==> config.mk <==
export PLATFORM = asap7
export DESIGN_NAME = parity_frame_tx
export DESIGN_NICKNAME = d
export VERILOG_FILES = /design/src/rtl/parity_frame_tx.sv
export SDC_FILE = /design/constraint.sdc
export NUM_CORES = 1
export LEC_CHECK = 0
export ABC_AREA = 1
export BUFFER_PORTS_ARGS = -buffer_cell BUFx3_ASAP7_75t_R
export CAP_MARGIN = 20
export CELL_PAD_IN_SITES_DETAIL_PLACEMENT = 1
export CELL_PAD_IN_SITES_GLOBAL_PLACEMENT = 1
export CORE_ASPECT_RATIO = 2
export CORE_MARGIN = 1.5
export CORE_UTILIZATION = 42
export CORNER = WC
export DETAILED_ROUTE_END_ITERATION = 8
export HOLD_SLACK_MARGIN = 8.0
export PLACE_DENSITY = 0.73
export SLEW_MARGIN = 10
export SYNTH_ARGS = -nofsm -noshare
export SYNTH_HDL_FRONTEND = slang
export SYNTH_SLANG_ARGS = --single-unit
==> constraint.sdc <==
# times in ps, capacitances in fF
create_clock -name clk -period 350 [get_ports clk]
set_clock_uncertainty 20 [all_clocks]
set_input_delay 0 -clock clk [delete_from_list [all_inputs] [get_ports clk]]
set_output_delay 0 -clock clk [all_outputs]
set_load 1 [all_outputs]
==> src/rtl/parity_frame_tx.sv <==
// parity_frame_tx: serialises a DATA_W-bit word plus its even-parity bit as an
// idle-high frame (start, data LSB-first, parity, stop), each bit held for
// CLKS_PER_BIT clocks. Words arrive through a valid/ready handshake.
//
// Optional feature, macro PARITY_CHECK_EN:
//   defined   - the parity bit is recomputed from data_in on accept and that
//               bit is sent; parity_err pulses if parity_in disagreed.
//   undefined - parity_in is sent unchanged and parity_err is tied low.
module parity_frame_tx #(
    parameter int DATA_W       = 4,
    parameter int CLKS_PER_BIT = 4
) (
    input  logic              clk,
    input  logic              rst,
    input  logic [DATA_W-1:0] data_in,
    input  logic              parity_in,
    input  logic              valid_in,
    output logic              ready_out,
    output logic              tx_out,
    output logic              busy,
    output logic              frame_done,
    output logic              parity_err
);

    localparam int CNT_W = $clog2(CLKS_PER_BIT + 1);
    localparam int IDX_W = (DATA_W > 1) ? $clog2(DATA_W) : 1;

    // Last clock of a bit period and index of the final data bit.
    localparam logic [CNT_W-1:0] CNT_LAST = CNT_W'(CLKS_PER_BIT - 1);
    localparam logic [IDX_W-1:0] IDX_LAST = IDX_W'(DATA_W - 1);
    localparam logic [CNT_W-1:0] CNT_ONE  = CNT_W'(1);
    localparam logic [IDX_W-1:0] IDX_ONE  = IDX_W'(1);

    typedef enum logic [2:0] {
        S_IDLE   = 3'd0,
        S_START  = 3'd1,
        S_DATA   = 3'd2,
        S_PARITY = 3'd3,
        S_STOP   = 3'd4
    } state_t;

`ifdef PARITY_CHECK_EN
    // Even parity of a word: XOR reduction.
    function automatic logic even_parity(input logic [DATA_W-1:0] word);
        return ^word;
    endfunction
`endif

    state_t            state_q,  state_d;
    logic [DATA_W-1:0] shift_q,  shift_d;
    logic              par_q,    par_d;
    logic [CNT_W-1:0]  cnt_q,    cnt_d;
    logic [IDX_W-1:0]  idx_q,    idx_d;
    logic              tx_q,     tx_d;
    logic              ready_q,  ready_d;
    logic              busy_q,   busy_d;
    logic              done_q,   done_d;
`ifdef PARITY_CHECK_EN
    logic              perr_q,   perr_d;
`endif

    logic              bit_end_s;
    logic [DATA_W-1:0] shift_nxt_s;

    // Bit period ends on the last clock of the per-bit counter.
    assign bit_end_s   = (cnt_q == CNT_LAST);
    // Shift register contents once the current data bit is consumed.
    assign shift_nxt_s = shift_q >> 1'b1;

    // Next-state and next-output logic; outputs are computed for the state
    // being entered so that the registered outputs line up with the state.
    always_comb begin
        state_d = state_q;
        shift_d = shift_q;
        par_d   = par_q;
        cnt_d   = cnt_q;
        idx_d   = idx_q;
        tx_d    = tx_q;
        ready_d = ready_q;
        busy_d  = busy_q;
        done_d  = 1'b0;
`ifdef PARITY_CHECK_EN
        perr_d  = 1'b0;
`endif

        case (state_q)
            S_IDLE: begin
                ready_d = 1'b1;
                busy_d  = 1'b0;
                tx_d    = 1'b1;
                cnt_d   = '0;
                idx_d   = '0;
                if (valid_in && ready_q) begin
                    shift_d = data_in;
`ifdef PARITY_CHECK_EN
                    par_d   = even_parity(data_in);
                    perr_d  = (parity_in != even_parity(data_in));
`else
                    par_d   = parity_in;
`endif
                    state_d = S_START;
                    tx_d    = 1'b0;
                    ready_d = 1'b0;
                    busy_d  = 1'b1;
                end else begin
                    state_d = S_IDLE;
                end
            end

            S_START: begin
                if (bit_end_s) begin
                    cnt_d   = '0;
                    idx_d   = '0;
                    state_d = S_DATA;
                    tx_d    = shift_q[0];
                end else begin
                    cnt_d   = cnt_q + CNT_ONE;
                end
            end

            S_DATA: begin
                if (bit_end_s) begin
                    cnt_d = '0;
                    if (idx_q == IDX_LAST) begin
                        state_d = S_PARITY;
                        tx_d    = par_q;
                    end else begin
                        idx_d   = idx_q + IDX_ONE;
                        shift_d = shift_nxt_s;
                        tx_d    = shift_nxt_s[0];
                    end
                end else begin
                    cnt_d = cnt_q + CNT_ONE;
                end
            end

            S_PARITY: begin
                if (bit_end_s) begin
                    cnt_d   = '0;
                    state_d = S_STOP;
                    tx_d    = 1'b1;
                end else begin
                    cnt_d   = cnt_q + CNT_ONE;
                end
            end

            S_STOP: begin
                if (bit_end_s) begin
                    cnt_d   = '0;
                    idx_d   = '0;
                    state_d = S_IDLE;
                    tx_d    = 1'b1;
                    ready_d = 1'b1;
                    busy_d  = 1'b0;
                    done_d  = 1'b1;
                end else begin
                    cnt_d   = cnt_q + CNT_ONE;
                end
            end

            default: begin
                state_d = S_IDLE;
                cnt_d   = '0;
                idx_d   = '0;
                tx_d    = 1'b1;
                ready_d = 1'b1;
                busy_d  = 1'b0;
            end
        endcase
    end

    // State and output registers; reset drives the line idle-high at once.
    always_ff @(posedge clk or posedge rst) begin
        if (rst) begin
            state_q <= S_IDLE;
            shift_q <= '0;
            par_q   <= 1'b0;
            cnt_q   <= '0;
            idx_q   <= '0;
            tx_q    <= 1'b1;
            ready_q <= 1'b1;
            busy_q  <= 1'b0;
            done_q  <= 1'b0;
`ifdef PARITY_CHECK_EN
            perr_q  <= 1'b0;
`endif
        end else begin
            state_q <= state_d;
            shift_q <= shift_d;
            par_q   <= par_d;
            cnt_q   <= cnt_d;
            idx_q   <= idx_d;
            tx_q    <= tx_d;
            ready_q <= ready_d;
            busy_q  <= busy_d;
            done_q  <= done_d;
`ifdef PARITY_CHECK_EN
            perr_q  <= perr_d;
`endif
        end
    end

    assign tx_out     = tx_q;
    assign ready_out  = ready_q;
    assign busy       = busy_q;
    assign frame_done = done_q;
`ifdef PARITY_CHECK_EN
    assign parity_err = perr_q;
`else
    assign parity_err = 1'b0;
`endif

endmodule

# Yosys cells after proc, flatten, opt, wreduce, memory -nomap -nowiden
# Cells that the tools add are included.
[totals]
regBits = 17
latchBits = 0
ramBits = 0
rom_bits = 0
input_bits = 8
out_inout_bits = 5
n_memories = 0
[classes]
n_addsub = 2
mul = 0
div = 0
magnitude_cmp = 0
eq_ne = 15
n_shift = 0
muxes = 29
n_bitwise = 2
reduce_logical = 13
[ops]
columns = ["cell", "count"]
rows = [
  ["$mux 3", 7],
  ["$pmux 3 s5", 1],
  ["$ne 2x2->1 const B", 7],
  ["$mux 4", 3],
  ["$mux 1", 10],
  ["$eq 3x2->1 const B", 3],
  ["$pmux 4 s2", 1],
  ["$reduce_and 4->1", 2],
  ["$mux 2", 3],
  ["$pmux 1 s3", 2],
  ["$pmux 2 s3", 1],
  ["$reduce_and 5->1", 1],
  ["$ne 2x1->1 const B", 2],
  ["$pmux 1 s4", 1],
  ["$reduce_and 2->1", 2],
  ["$reduce_or 2->1", 2],
  ["$reduce_or 4->1", 1],
  ["$add 3x1->3 const B", 1],
  ["$eq 3x1->1 const B", 1],
  ["$eq 3x3->1 const B", 1],
  ["$logic_not 3->1", 1],
  ["$reduce_and 3->1", 1],
  ["$reduce_or 3->1", 1],
  ["$add 2x1->2 const B", 1],
  ["other kinds (4)", 5],
]

# Logic depth before layout (Yosys ltp)
[depth]
ltp_word = 4
ltp_mapped = 8
depth_no_buf = 7

# Worst setup path after synthesis
# OpenSTA, ideal clock, no wires.
[synth_path]
path_kind = "flip-flop to flip-flop"
start = "register state_q[0]"
end = "register shift_q[3]"
setup_ps = 34.0
arrival_ps = 305.2
t_required_ps = 296.0
path_slack_ps = -9.2
path_stages_with_launch = 7
path_buffers = 1
period_less_slack_ps = 359.2
cell_sequence = "DFFASRHQNx1 BUFx12f AND2x2 OAI21x1 INVx1 NAND2x2 AO21x2"
[synth_via]
elab_chain_len = 3
word_cells_on_any_way = 8
[synth_rtl]
columns = ["element", "line", "text"]
rows = [
  ["from (decl)", "49", "state_t state_q, state_d;"],
  ["from (signal assigned)", "188", "state_q <= state_d;"],
  ["$eq 3x2->1 / $logic_not 3->1 (equally long branches)", "86", "case (state_q)"],
  ["$ne 2x2->1 (no line) / $reduce_bool 2->1 (equally long branches)", "--", ""],
  ["$reduce_and 4->1 (no line)", "--", ""],
  ["to (signal assigned)", "189", "shift_q <= shift_d;"],
  ["to (decl)", "50", "logic [DATA_W-1:0] shift_q, shift_d;"],
]
# Several ways; a longest one is shown, not always the timed one.
# A chain may end at the register's enable or synchronous reset.

# Final worst setup path
[layout_path]
start = "register state_q[0]"
end = "register state_q[1]"
[layout_via]
elab_chain_len = 3
word_cells_on_any_way = 12
[layout_rtl]
columns = ["element", "line"]
rows = [
  ["$eq 3x2->1 (tied with other cells)", "86"],
  ["$ne 2x2->1 (no line)", "--"],
  ["$reduce_and 5->1 (no line)", "--"],
]
# Several ways; a longest one is shown, not always the timed one.

==> run summary <==
Vias in the first global route = 1294
Clock sink total = 17
Sequential share of power = 20.9%
Ports = 13
Pwr per Cell Area = 17100 nW/um^2
Logic pwr share = 71.4%
Dpl hpwl = 272 um
CP Capture Point = state_q[1]
Fin Setup TNS = -6.67 ps
Slew headroom = 25.9%
Net Switching = 0.193 mW
Worst Path Arrival = 374 ps
Detail Route M3 WL = 225 um
Critical-path cell list = BUFx6f > NAND2x2 > XOR2x2 > NAND2x2 > NOR2x1 > AOI21x1
Fin worst setup slack = -2.38 ps
CORE AREA = 38.3 um^2
Crit path top cell by count = NAND2x2
Die X = 7.48 um
M4 routed WL = 15 um
Num CTS Buffers = 3
Critical Path Start = state_q[0]
H-tree levels = 1
P&R area growth vs syn = 39.6%
Post-route design area = 23.5 um^2
Fin crit share = 101%
Final hold slack = 10.1 ps
Share of layout cells above drive strength 1 = 42.3%
Clock root cell = BUFx2
Crit Reg-Reg Startpoint = state_q[0]
Maximum fanout along the worst path = 7
ANT nets after route = 0
Internal reg-to-reg setup slack = -2 ps
DP Area = 20.7 um^2
DP Worst Slack = -7.87 ps
Rows = 32
DRT M2 WL = 117 um
Reg clk slew, reported paths = 50 ps
Final min period = 352 ps
Overall power = 0.403 mW
Die H = 12.0 um
Library cells used by synthesis = 22
Leakage power = 225 nW
Sw Share = 47.9%
Worst R2R Path Depth = 6
Final nets = 198
Failing checks = setup timing
#FFs+latches synth = 17
Clock power share = 7.8%
Non-Filler Instances = 253
Clock latency on the worst-skew pair = 67 ps
Finished Core Util = 61.4%
Pre-Repair DR Iteration Count = 4
Mapped Cells = 123
Seq/Total Area, Yosys = 38.3%
Final setup vio count = 4
Yosys warning count = 1
Syn Std Cell Area = 16.8 um^2
Slew Viols, Final = 0
Internal power = 0.210 mW
RR Endpoint = state_q[1]
CP peak stage delay = 101 ps
Highest metal used = M5
DR vias = 1222
Initial DRC Count = 20
Placed Cells = 223
RSZ-0062 raised after global routing = yes
Peak supply drop = 4.23 mV
Synthesized area per cell = 0.137 um^2
Total gr overflow = 0
Routed vias/inst = 4.83
WL per Instance = 1.45 um
CP required = 372 ps
Final hold viol count = 0
Fill count = 318
I/O Buffers = 11
Final WL = 367 um
Critical Path Sink Type = flip-flop
Startpoint Class = flip-flop
Hold crit path type = in2reg
GRT Total Usage = 5.07%
Worst-Margin Slew = 237 ps
CTS tree = done
Critical path class = reg2reg
First-pass GRT wire length = 574 um
FMAX = 2.84 GHz
Status = finished with violations
Full die area = 89.4 um^2
Total of max-cap violations = 0
Crit path max-delay cell type = DFFASRHQNx1
Max clock buf depth = 2
Largest net degree at the start of global routing = 18
RePlAce Congestion = 0.525
DRC viols = 0
Effective utilization at floorplan = 44.0%
Ant diodes = 0
[metal layers]
layer  GRT usage (%)  up-vias
M7                 0        -
M6                 0        0
M5              1.45        0
M4              1.13       10
M3              13.4       30
M2              8.03      690
M1                 -      492
[worst max-delay path: cells and delay by family (launching register included)]
kind,cells,cell delay [ps]
xor+xnor,1,51
flops,1,101
compound gates,1,20
buf+inv,1,41
simple gates,3,90
[what timing repair did]
action	in CTS	in global routing
setup endpoints to repair	6	11
endpoints found under the hold margin	24	0
hold buffers	15	0
pin swaps	4	9
gates resized for setup	3	4
setup buffers	5	6
[flip-flops by register name (all words and copies together), names as in the netlist]
register / cells
idx_q: 2
ready_out: 1
par_q: 1
frame_done: 1
tx_out: 1
state_q: 3
busy: 1
cnt_q: 3
shift_q: 4
[Yosys cell counts (all sizes together)]
| cell | n | area [um^2] |
|---|---|---|
| AND2 | 4 | 0.350 |
| AND3 | 5 | 0.437 |
| AO21 | 6 | 0.539 |
| AOI21 | 6 | 0.700 |
| BUF | 4 | 0.860 |
| DFFASRHQN | 17 | 6.44 |
| INV | 24 | 1.12 |
| NAND2 | 17 | 1.90 |
| NAND3 | 3 | 0.481 |
| NOR2 | 13 | 1.25 |
| NOR3 | 2 | 0.321 |
| OA21 | 2 | 0.204 |
| OAI21 | 17 | 1.98 |
| TIEHI | 1 | 0.0437 |
| TIELO | 1 | 0.0437 |
| XOR2 | 1 | 0.160 |
[final cells by class]
class	count	area [um^2]	share of cell area (%)
well taps	64	1.87	7.94
repair buffers	50	4.18	17.8
flip-flops and latches	17	6.44	27.4
inverters	24	1.17	4.96
tie cells	18	0.787	3.35
multi-input cells	76	8.63	36.7
clock buffers	4	0.423	1.80
[worst min path at each step]
stage / start / cells after the start / end
3_5_place_dp: parity_in / 3 / par_q
2_1_floorplan: parity_in / 2 / par_q
6_report: data_in[0] / 6 / shift_q[0]
4_1_cts: data_in[0] / 6 / shift_q[0]
5_1_grt: data_in[0] / 6 / shift_q[0]
3_3_place_gp: parity_in / 3 / par_q
[logic make-up (layout without fill, tap and decap cells)]
kind of cell / Yosys count / in the layout / share of synthesized area, %
other cells: 2 / 18 / 0.519
compound gates: 31 / 31 / 20.3
buf+inv: 28 / 78 / 11.8
simple gates: 44 / 44 / 28.1
flops: 17 / 17 / 38.3
xor+xnor: 1 / 1 / 0.952
[cell usage in the layout, fill, tap and decap left out, drive strengths merged, types with 3 or more instances in the layout]
| cell | Yosys | final |
|---|---|---|
| BUF | 4 | 54 |
| INV | 24 | 24 |
| OAI21 | 17 | 17 |
| DFFASRHQN | 17 | 17 |
| TIEHI | 1 | 17 |
| NAND2 | 17 | 17 |
| NOR2 | 13 | 13 |
| AOI21 | 6 | 6 |
| AO21 | 6 | 6 |
| AND3 | 5 | 5 |
| AND2 | 4 | 4 |
| NAND3 | 3 | 3 |
[power groups by stage]
| stage | logic [mW] | clock network [mW] | registers, mW |
|---|---|---|---|
| 2_1_floorplan | 0.214 | 0 | 0.0857 |
| 3_3_place_gp | 0.248 | 0 | 0.0851 |
| 3_5_place_dp | 0.253 | 0 | 0.0860 |
| 4_1_cts | 0.267 | 0.0314 | 0.0846 |
| 5_1_grt | 0.301 | 0.0327 | 0.0855 |
| 6_report | 0.288 | 0.0313 | 0.0841 |
(Power assumes the default switching activity.)
